==> config.mk <==
export PLATFORM = asap7
export DESIGN_NAME = fetch_ctrl
export DESIGN_NICKNAME = d
export VERILOG_FILES = /design/src/rtl/fetch_ctrl.sv
export SDC_FILE = /design/constraint.sdc
export NUM_CORES = 1
export LEC_CHECK = 0
export BUFFER_PORTS_ARGS = -buffer_cell BUFx3_ASAP7_75t_R
export CAP_MARGIN = 10
export CORE_UTILIZATION = 50
export CORNER = BC
export CTS_CLUSTER_SIZE = 14
export DETAILED_ROUTE_END_ITERATION = 12
export PLACE_DENSITY = 0.87
export SLEW_MARGIN = 20
export SYNTH_ARGS = -nofsm -noshare
export SYNTH_HDL_FRONTEND = slang
export SYNTH_SLANG_ARGS = --single-unit
==> constraint.sdc <==
# times in ps, capacitances in fF
create_clock -name clk -period 280 [get_ports clk]
set_input_delay 56 -clock clk [delete_from_list [all_inputs] [get_ports clk]]
set_output_delay 56 -clock clk [all_outputs]
set_load 1 [all_outputs]
==> src/rtl/fetch_ctrl.sv <==
// Instruction-fetch sequencer: owns the PC, issues one imem request at a time and buffers the reply for decode.
// Response to o_inst_valid is one registered cycle; decode backpressure holds the buffer and blocks the next fetch.
module fetch_ctrl #(
   parameter int               WIDTH      = 32,
   parameter logic [WIDTH-1:0] RESET_ADDR = '0
) (
   input  logic             clk,
   input  logic             s_reset,
   input  logic             i_redirect_valid,
   input  logic [WIDTH-1:0] i_redirect_addr,
   output logic             o_imem_req,
   output logic [WIDTH-1:0] o_imem_addr,
   input  logic             i_imem_ready,
   input  logic             i_imem_rvalid,
   input  logic [WIDTH-1:0] i_imem_rdata,
   output logic             o_inst_valid,
   output logic [WIDTH-1:0] o_inst,
   output logic [WIDTH-1:0] o_inst_pc,
   input  logic             i_decode_ready,
   output logic [31:0]      o_fetch_count
);

   typedef enum logic [1:0] {
      ST_BOOT,
      ST_REQ,
      ST_WAIT,
      ST_OUT
   } state_e;

   state_e           state_q, state_d;
   logic [WIDTH-1:0] pc_q, pc_d;
   logic             kill_q, kill_d;
   logic [WIDTH-1:0] inst_q, inst_d;
   logic [WIDTH-1:0] inst_pc_q, inst_pc_d;
   logic             inst_vld_q, inst_vld_d;
   logic [31:0]      cnt_q, cnt_d;

   logic [WIDTH-1:0] redir_tgt;
   logic             redir_act;
   logic             rsp_load;
   logic             consume;

   // Redirects are word-aligned and have no effect while booting.
   assign redir_tgt = i_redirect_addr & ~WIDTH'(3);
   assign redir_act = i_redirect_valid && (state_q != ST_BOOT);
   assign rsp_load  = (state_q == ST_WAIT) && i_imem_rvalid && !kill_q && !i_redirect_valid;
   assign consume   = (state_q == ST_OUT) && i_decode_ready && !i_redirect_valid;

   always_ff @(posedge clk) begin
      if (s_reset) begin
         state_q <= ST_BOOT;
      end else begin
         state_q <= state_d;
      end
   end

   always_comb begin
      state_d = state_q;
      case (state_q)
         ST_BOOT: state_d = ST_REQ;
         ST_REQ: begin
            if (i_imem_ready) begin
               state_d = ST_WAIT;
            end
         end
         ST_WAIT: begin
            if (i_imem_rvalid) begin
               state_d = (i_redirect_valid || kill_q) ? ST_REQ : ST_OUT;
            end
         end
         ST_OUT: begin
            if (i_redirect_valid || i_decode_ready) begin
               state_d = ST_REQ;
            end
         end
         default: state_d = ST_BOOT;
      endcase
   end

   always_comb begin
      o_imem_req = (state_q == ST_REQ);
   end

   always_comb begin
      pc_d       = pc_q;
      kill_d     = kill_q;
      inst_d     = inst_q;
      inst_pc_d  = inst_pc_q;
      inst_vld_d = inst_vld_q;
      cnt_d      = cnt_q;

      if (redir_act) begin
         pc_d = redir_tgt;
      end else if (rsp_load) begin
         pc_d = pc_q + WIDTH'(4);
      end

      // A request already accepted when the redirect lands returns a stale word that must be dropped.
      if (state_q == ST_REQ && redir_act && i_imem_ready) begin
         kill_d = 1'b1;
      end else if (state_q == ST_WAIT) begin
         if (i_imem_rvalid) begin
            kill_d = 1'b0;
         end else if (i_redirect_valid) begin
            kill_d = 1'b1;
         end
      end

      if (rsp_load) begin
         inst_d     = i_imem_rdata;
         inst_pc_d  = pc_q;
         inst_vld_d = 1'b1;
      end

      if (state_q == ST_OUT && (i_redirect_valid || i_decode_ready)) begin
         inst_vld_d = 1'b0;
      end

      if (consume) begin
         cnt_d = cnt_q + 32'd1;
      end
   end

   always_ff @(posedge clk) begin
      if (s_reset) begin
         pc_q       <= RESET_ADDR;
         kill_q     <= 1'b0;
         inst_q     <= '0;
         inst_pc_q  <= '0;
         inst_vld_q <= 1'b0;
         cnt_q      <= '0;
      end else begin
         pc_q       <= pc_d;
         kill_q     <= kill_d;
         inst_q     <= inst_d;
         inst_pc_q  <= inst_pc_d;
         inst_vld_q <= inst_vld_d;
         cnt_q      <= cnt_d;
      end
   end

   assign o_imem_addr   = pc_q;
   assign o_inst_valid  = inst_vld_q;
   assign o_inst        = inst_q;
   assign o_inst_pc     = inst_pc_q;
   assign o_fetch_count = cnt_q;

endmodule

==> results of run 1 <==
metrics by stage:
step | total power [uW] | cells | area (um^2) | util
4_1_cts | 1947 | 1036 | 116.6 | 0.6528
6_report | 1939 | 1036 | 116.6 | 0.6528
5_1_grt | 1976 | 1036 | 116.6 | 0.6528
3_5_place_dp | 914.6 | 1004 | 109.2 | 0.6114
2_1_floorplan | 851.7 | 749 | 91.99 | -
3_3_place_gp | 913.2 | 1004 | 109.2 | 0.6114
power by group through the flow:
stage          sequential [uW]  combinational (uW)  clock, uW
4_1_cts                    732                 162       1050
5_1_grt                    732                 169       1070
2_1_floorplan              751                 101          0
3_5_place_dp               753                 162          0
6_report                   732                 162       1040
3_3_place_gp               753                 161          0
logic make-up after synthesis:
group	synth area share
other	0.0004762
flip-flops	0.4063
AO/OA/AOI/OAI	0.2230
XOR/XNOR	0.03206
buffers and inverters	0.1114
AND/OR/NAND/NOR	0.2267
routing by layer:
metal,vias up,wire length [um]
M3,551,950
M2,3825,764
M1,2857,-
M6,0,0
M4,122,279
M5,0,99
M7,-,0
state kept, by name, summed over array words and instances, names as in the netlist:
name	flops
kill_q	1
o_fetch_count	32
o_imem_addr	30
o_inst	32
o_inst_pc	30
o_inst_valid	1
state_q	2
cell type report:
cell class              instances  area, um^2
inverters                     139       6.094
flip-flops and latches        128       37.32
well taps                      98       2.858
tie cells                       4      0.1750
clock inverters                 4      0.3499
clock buffers                  28       7.042
multi-input cells             425       44.26
repair buffers                210       18.49
fillers                       910       62.01
final timing paths:
kind | startpoint | to | slack, ps | cells past startpoint
worst min-delay path | s_reset | o_imem_addr[19] | 13 | 2
worst max-delay path | o_fetch_count[1] | o_fetch_count[30] | 28 | 5
worst max register to register | o_fetch_count[1] | o_fetch_count[30] | 28 | 5
worst min register to register | o_inst_pc[2] | o_inst_pc[2] | 41 | 1
cell usage in the layout (no fill, tap or decap), types with 5 or more instances in the layout:
cell type,instances
OR4x1,28
OR2x2,44
OA21x2,67
BUFx3,208
OR5x1,13
AND3x2,5
XNOR2x2,14
AO32x1,26
AND3x1,17
OR3x1,24
INVx1,138
DFFHQNx1,128
NOR2x1,20
AO21x1,13
OA211x2,55
AOI21x1,5
NAND2x1,36
OAI21x1,11
BUFx24,6
AND2x2,27
BUFx10,16
==> results.py, run 1 <==
metrics = {
    "outcome": {
        "status": "complete, no violations",
    },
    "drt": {
        "avgRoutedWirePerCell_um": 2.021,
        "final_antenna_net_count": 0,
        "drc_errors": 0,
        "postRouteWirelength_um": 2094,
        "first_pass_iters": 4,
        "vias": 7355,
        "vias_per_cell": 7.099,
        "detail_route.iter0.violations": 212,
    },
    "cts": {
        "clk_pin_slew_ps": 12,
        "cts_buffers": 17,
        "cts_tree": "done",
        "clockBufferDepth": 2,
        "cts-root-buf": "BUFx4",
        "clock_latency_ps": 62,
        "cts_sinks": 128,
        "cts_resized": 0,
        "htreeDepth": 4,
        "cts_hold_buf": 0,
        "cts_setup_buffers": 0,
    },
    "timing": {
        "layout_min_cycle_time_ps": 252.5,
        "setup_viol": 0,
        "hold_violations": 0,
        "worst_pin_slew_ps": 96.87,
        "fmax_mhz": 3961,
        "hold_slack_ps": 13.09,
        "final_max_slew_viol_count": 0,
        "finalCritPeriodShare": 0.9017,
        "slew_headroom": 0.6973,
        "clock_skew_ps": 3.502,
        "tns_ps": 0,
        "rsz0062_at_grt": "no",
        "fin_ws_ps": 27.52,
    },
    "setup_path": {
        "worstPathRequired_ps": 334,
        "critical_path.endpoint_type": "flop",
        "max_stage_delay_ps": 61,
        "cp_top_family": "simple AND/OR/NAND/NOR gates",
        "arrival_ps": 307,
        "crit_slowest_cell": "OR4x1",
        "crit_top_cell": "OR4x1",
        "worstPathMaxFanout": 13,
        "criticalPathCategory": "reg -> reg",
        "crit_chain": "OR4x1 -> OR5x1 -> OR4x1 -> OAI21x1 -> AND3x2",
        "crit_buf_inv": 0,
        "start_kind": "flop",
    },
    "final_layout": {
        "area_growth_pct": 26.94,
        "nets": 995,
        "layout-drive-gt1-share": 0.4904,
        "antennaDiodeCount": 0,
    },
    "grt": {
        "grt_max_degree": 52,
        "grt_pass1_wl_um": 3239,
        "grt_util_m4": 0.04462,
        "grt_busiest_layer": "M2",
        "gr-total-overflow": 0,
        "m2_usage": 0.2333,
        "grt_util_m3": 0.1926,
        "grt.total_usage": 0.1033,
        "grt_pass1_vias": 6668,
    },
    "power": {
        "p_sw_frac": 0.2057,
        "switchingPower_uw": 398.8,
        "leakagePower_uw": 0.08475,
        "p_int_uw": 1540,
        "power_density_mw_per_mm2": 16630,
        "seqPwrFrac": 0.378,
        "peakVddDrop_v": 0.006620,
        "power_frac_clock": 0.539,
        "power_frac_comb": 0.084,
    },
    "yosys": {
        "synth_ff_type": "DFFHQNx1",
        "synthTopCellsByArea": "DFFHQNx1, OA21x2, OA211x2",
        "synthArstFlopShare": 0,
        "synth_top_area_cell": "DFFHQNx1",
        "synth_seq_area_share": 0.4063,
        "yosys_register_bits": 128,
        "synth_warnings": 1,
        "synth_common_cells": "INVx1, DFFHQNx1, OA21x2",
        "synthesis.area_um2": 91.85,
        "synth_most_common_cell": "INVx1",
        "synth_top_area_frac": 0.4063,
        "synth_area_per_cell_um2": 0.1231,
        "synth.distinct_cells": 34,
        "syn-instance-count": 746,
    },
    "die": {
        "die-height_um": 15.55,
        "dieArea_um2": 241.9,
        "initial_core_util": 0.5143,
        "die_x_um": 15.55,
        "io_pins": 200,
        "row_count": 49,
        "core_area_um2": 178.6,
    },
    "place": {
        "portBuffers": 193,
        "place.gp.congestion": 0.5627,
        "dp_hpwl_um": 1497,
        "pre_cts_ws_ps": 26.28,
    },
    "min_path": {
        "hold_class": "in -> reg",
    },
    "job": {
        "cap_violations": 0,
    },
}
No activity file was read; power rests on OpenSTA's default activity.
==> inputs of run 2 (changes only) <==
ABC_AREA = 1   (was not set)
PLACE_DENSITY = 0.86   (was 0.87)
==> results.py, run 2 <==
metrics = {
    "setup_path": {
        "worstPathRequired_ps": 333,
        "rr_worst_depth": 8,
        "r2r-end": "o_inst_pc[16]",
        "criticalPathCategory": "reg -> reg",
        "arrival_ps": 279,
        "reg2reg_slack_ps": 54,
        "crit_path_end": "o_inst_pc[16]",
        "start_kind": "flop",
        "worstPathMaxFanout": 69,
        "critPathLaunch": "state_q[0]",
        "critical_path.endpoint_type": "flop",
        "r2r_start": "state_q[0]",
    },
    "yosys": {
        "synth_common_cells": "INVx1, DFFHQNx1, OA21x2",
        "synthesis.area_um2": 109.2,
        "synth_area_per_cell_um2": 0.1168,
        "synth_warnings": 1,
        "synthTopCellsByArea": "DFFHQNx1, OA21x2, NAND2x1",
        "synth_top_area_frac": 0.3417,
        "synthArstFlopShare": 0,
        "synth_most_common_cell": "INVx1",
        "syn-instance-count": 935,
        "yosys_register_bits": 128,
        "synth.distinct_cells": 34,
        "synth_ff_type": "DFFHQNx1",
        "synth_top_area_cell": "DFFHQNx1",
        "synth_seq_area_share": 0.3417,
    },
    "cts": {
        "cts_hold_buf": 0,
        "cts_sinks": 128,
        "clockBufferDepth": 2,
        "htreeDepth": 4,
        "clk_pin_slew_ps": 13,
        "cts_resized": 0,
        "cts-root-buf": "BUFx4",
        "cts_buffers": 17,
        "cts_tree": "done",
        "cts_setup_buffers": 0,
        "clock_latency_ps": 65,
    },
    "timing": {
        "rsz0062_at_grt": "no",
        "tns_ps": 0,
        "hold_slack_ps": 4.347,
        "clock_skew_ps": 6.399,
        "finalCritPeriodShare": 0.8075,
        "worst_pin_slew_ps": 123.6,
        "setup_viol": 0,
        "slew_headroom": 0.6137,
        "hold_violations": 0,
        "layout_min_cycle_time_ps": 226.1,
        "final_max_slew_viol_count": 0,
        "fmax_mhz": 4423,
    },
    "die": {
        "dieArea_um2": 281.6,
        "die_x_um": 16.78,
        "die-height_um": 16.78,
        "row_count": 54,
        "core_area_um2": 214.9,
        "io_pins": 200,
        "initial_core_util": 0.5082,
    },
    "place": {
        "portBuffers": 193,
        "placed_cell_area_um2": 127.1,
        "dp.cells": 1208,
        "dp_hpwl_um": 1875,
        "place.gp.congestion": 0.5713,
    },
    "final_layout": {
        "nets": 1189,
        "fin_util": 0.6196,
        "instances_no_fill": 1240,
        "final_cell_mix": "BUFx3, INVx1, DFFHQNx1",
        "antennaDiodeCount": 0,
        "mostFrequentLayoutCell": "BUFx3",
        "layout-drive-gt1-share": 0.3896,
        "area_growth_pct": 21.92,
        "fin_area_um2": 133.2,
    },
    "drt": {
        "m2Wirelength_um": 866,
        "vias_per_cell": 6.794,
        "wl_m4_um": 306,
        "dr_wl_m3_um": 1152,
        "first_pass_iters": 4,
        "postRouteWirelength_um": 2421,
        "vias": 8425,
        "drc_errors": 0,
        "final_antenna_net_count": 0,
        "detail_route.iter0.violations": 101,
        "avgRoutedWirePerCell_um": 1.952,
    },
    "grt": {
        "grt_pass1_vias": 8067,
        "grt_max_degree": 70,
        "grt_pass1_wl_um": 3832,
        "gr-total-overflow": 0,
        "grt.total_usage": 0.1046,
    },
    "job": {
        "cap_violations": 0,
    },
    "power": {
        "power_density_mw_per_mm2": 13770,
        "peakVddDrop_v": 0.004705,
        "leakagePower_uw": 0.09026,
    },
    "min_path": {
        "hold_class": "in -> reg",
    },
    "outcome": {
        "status": "complete, no violations",
    },
}
run 2: changes by cell type after synthesis, sizes merged, moves of 23 or more:
cell and delta:
NOR2 +84, OR2 -43, AOI21 +60, INV +33, OA21 +44, OA211 -37
OR3 -23, AO32 -25, NAND2 +72
run 2: where the power goes:
part	total [uW]	leakage, uW	internal (uW)	switching, uW
combinational	215	0.0635	107	108
sequential	745	0.0210	725	20.2
clock	875	0.00569	558	317
total	1830	0.0903	1390	445
run 2: per-layer routing:
| layer | GRT usage | part of all wire | vias up |
|---|---|---|---|
| M7 | 0 | 0 | - |
| M6 | 0 | 0 | 0 |
| M5 | 0.02881 | 0.039 | 2 |
| M4 | 0.05312 | 0.13 | 120 |
| M3 | 0.2082 | 0.48 | 567 |
| M2 | 0.2215 | 0.36 | 4400 |
| M1 | - | - | 3336 |
run 2: cell families after synthesis:
logic type	Yosys count	share of synthesized area
AOI/OAI and AO/OA	264	0.2647
xor gates and xnor gates	4	0.005873
buffers and inverters	215	0.1020
DFF	128	0.3417
other	1	0.0004004
and+or+nand+nor	323	0.2854
run 2: worst min-delay path by stage:
stage / start / end / slack, ps / cells past startpoint
2_1_floorplan: o_fetch_count[16] / o_fetch_count[16] / 38 / 1
3_3_place_gp: o_fetch_count[16] / o_fetch_count[16] / 42 / 1
3_5_place_dp: o_fetch_count[16] / o_fetch_count[16] / 43 / 1
4_1_cts: i_imem_rdata[20] / o_inst[20] / 5 / 2
5_1_grt: i_imem_rdata[23] / o_inst[23] / 3 / 2
6_report: i_imem_rdata[22] / o_inst[22] / 4 / 2
run 2: final cells by class:
cell class | count | area [um^2]
Clock buffer | 24 | 5.336
Clock inverter | 8 | 0.6998
Fill cell | 1129 | 81.76
Tie cell | 4 | 0.1750
Multi-Input combinational cell | 591 | 60.73
Timing Repair Buffer | 205 | 18.11
Inverter | 172 | 7.655
Sequential cell | 128 | 37.32
Tap cell | 108 | 3.149
run 2: through the flow:
step / total power [uW] / worst slack [ps]
3_3_place_gp: 978.7 / 43.89
2_1_floorplan: 907.1 / 85.74
6_report: 1834 / 53.89
4_1_cts: 1840 / 56.27
3_5_place_dp: 980.9 / 43.30
5_1_grt: 1872 / 48.46
run 2: critical path, stage by stage (launching register included):
cell	delay, ps
DFFHQNx1	52
INVx2	12
NOR2x1	12
NAND2x2	16
NOR2x2	18
BUFx6f	30
AND2x2	34
INVx1	6
OA211x2	19
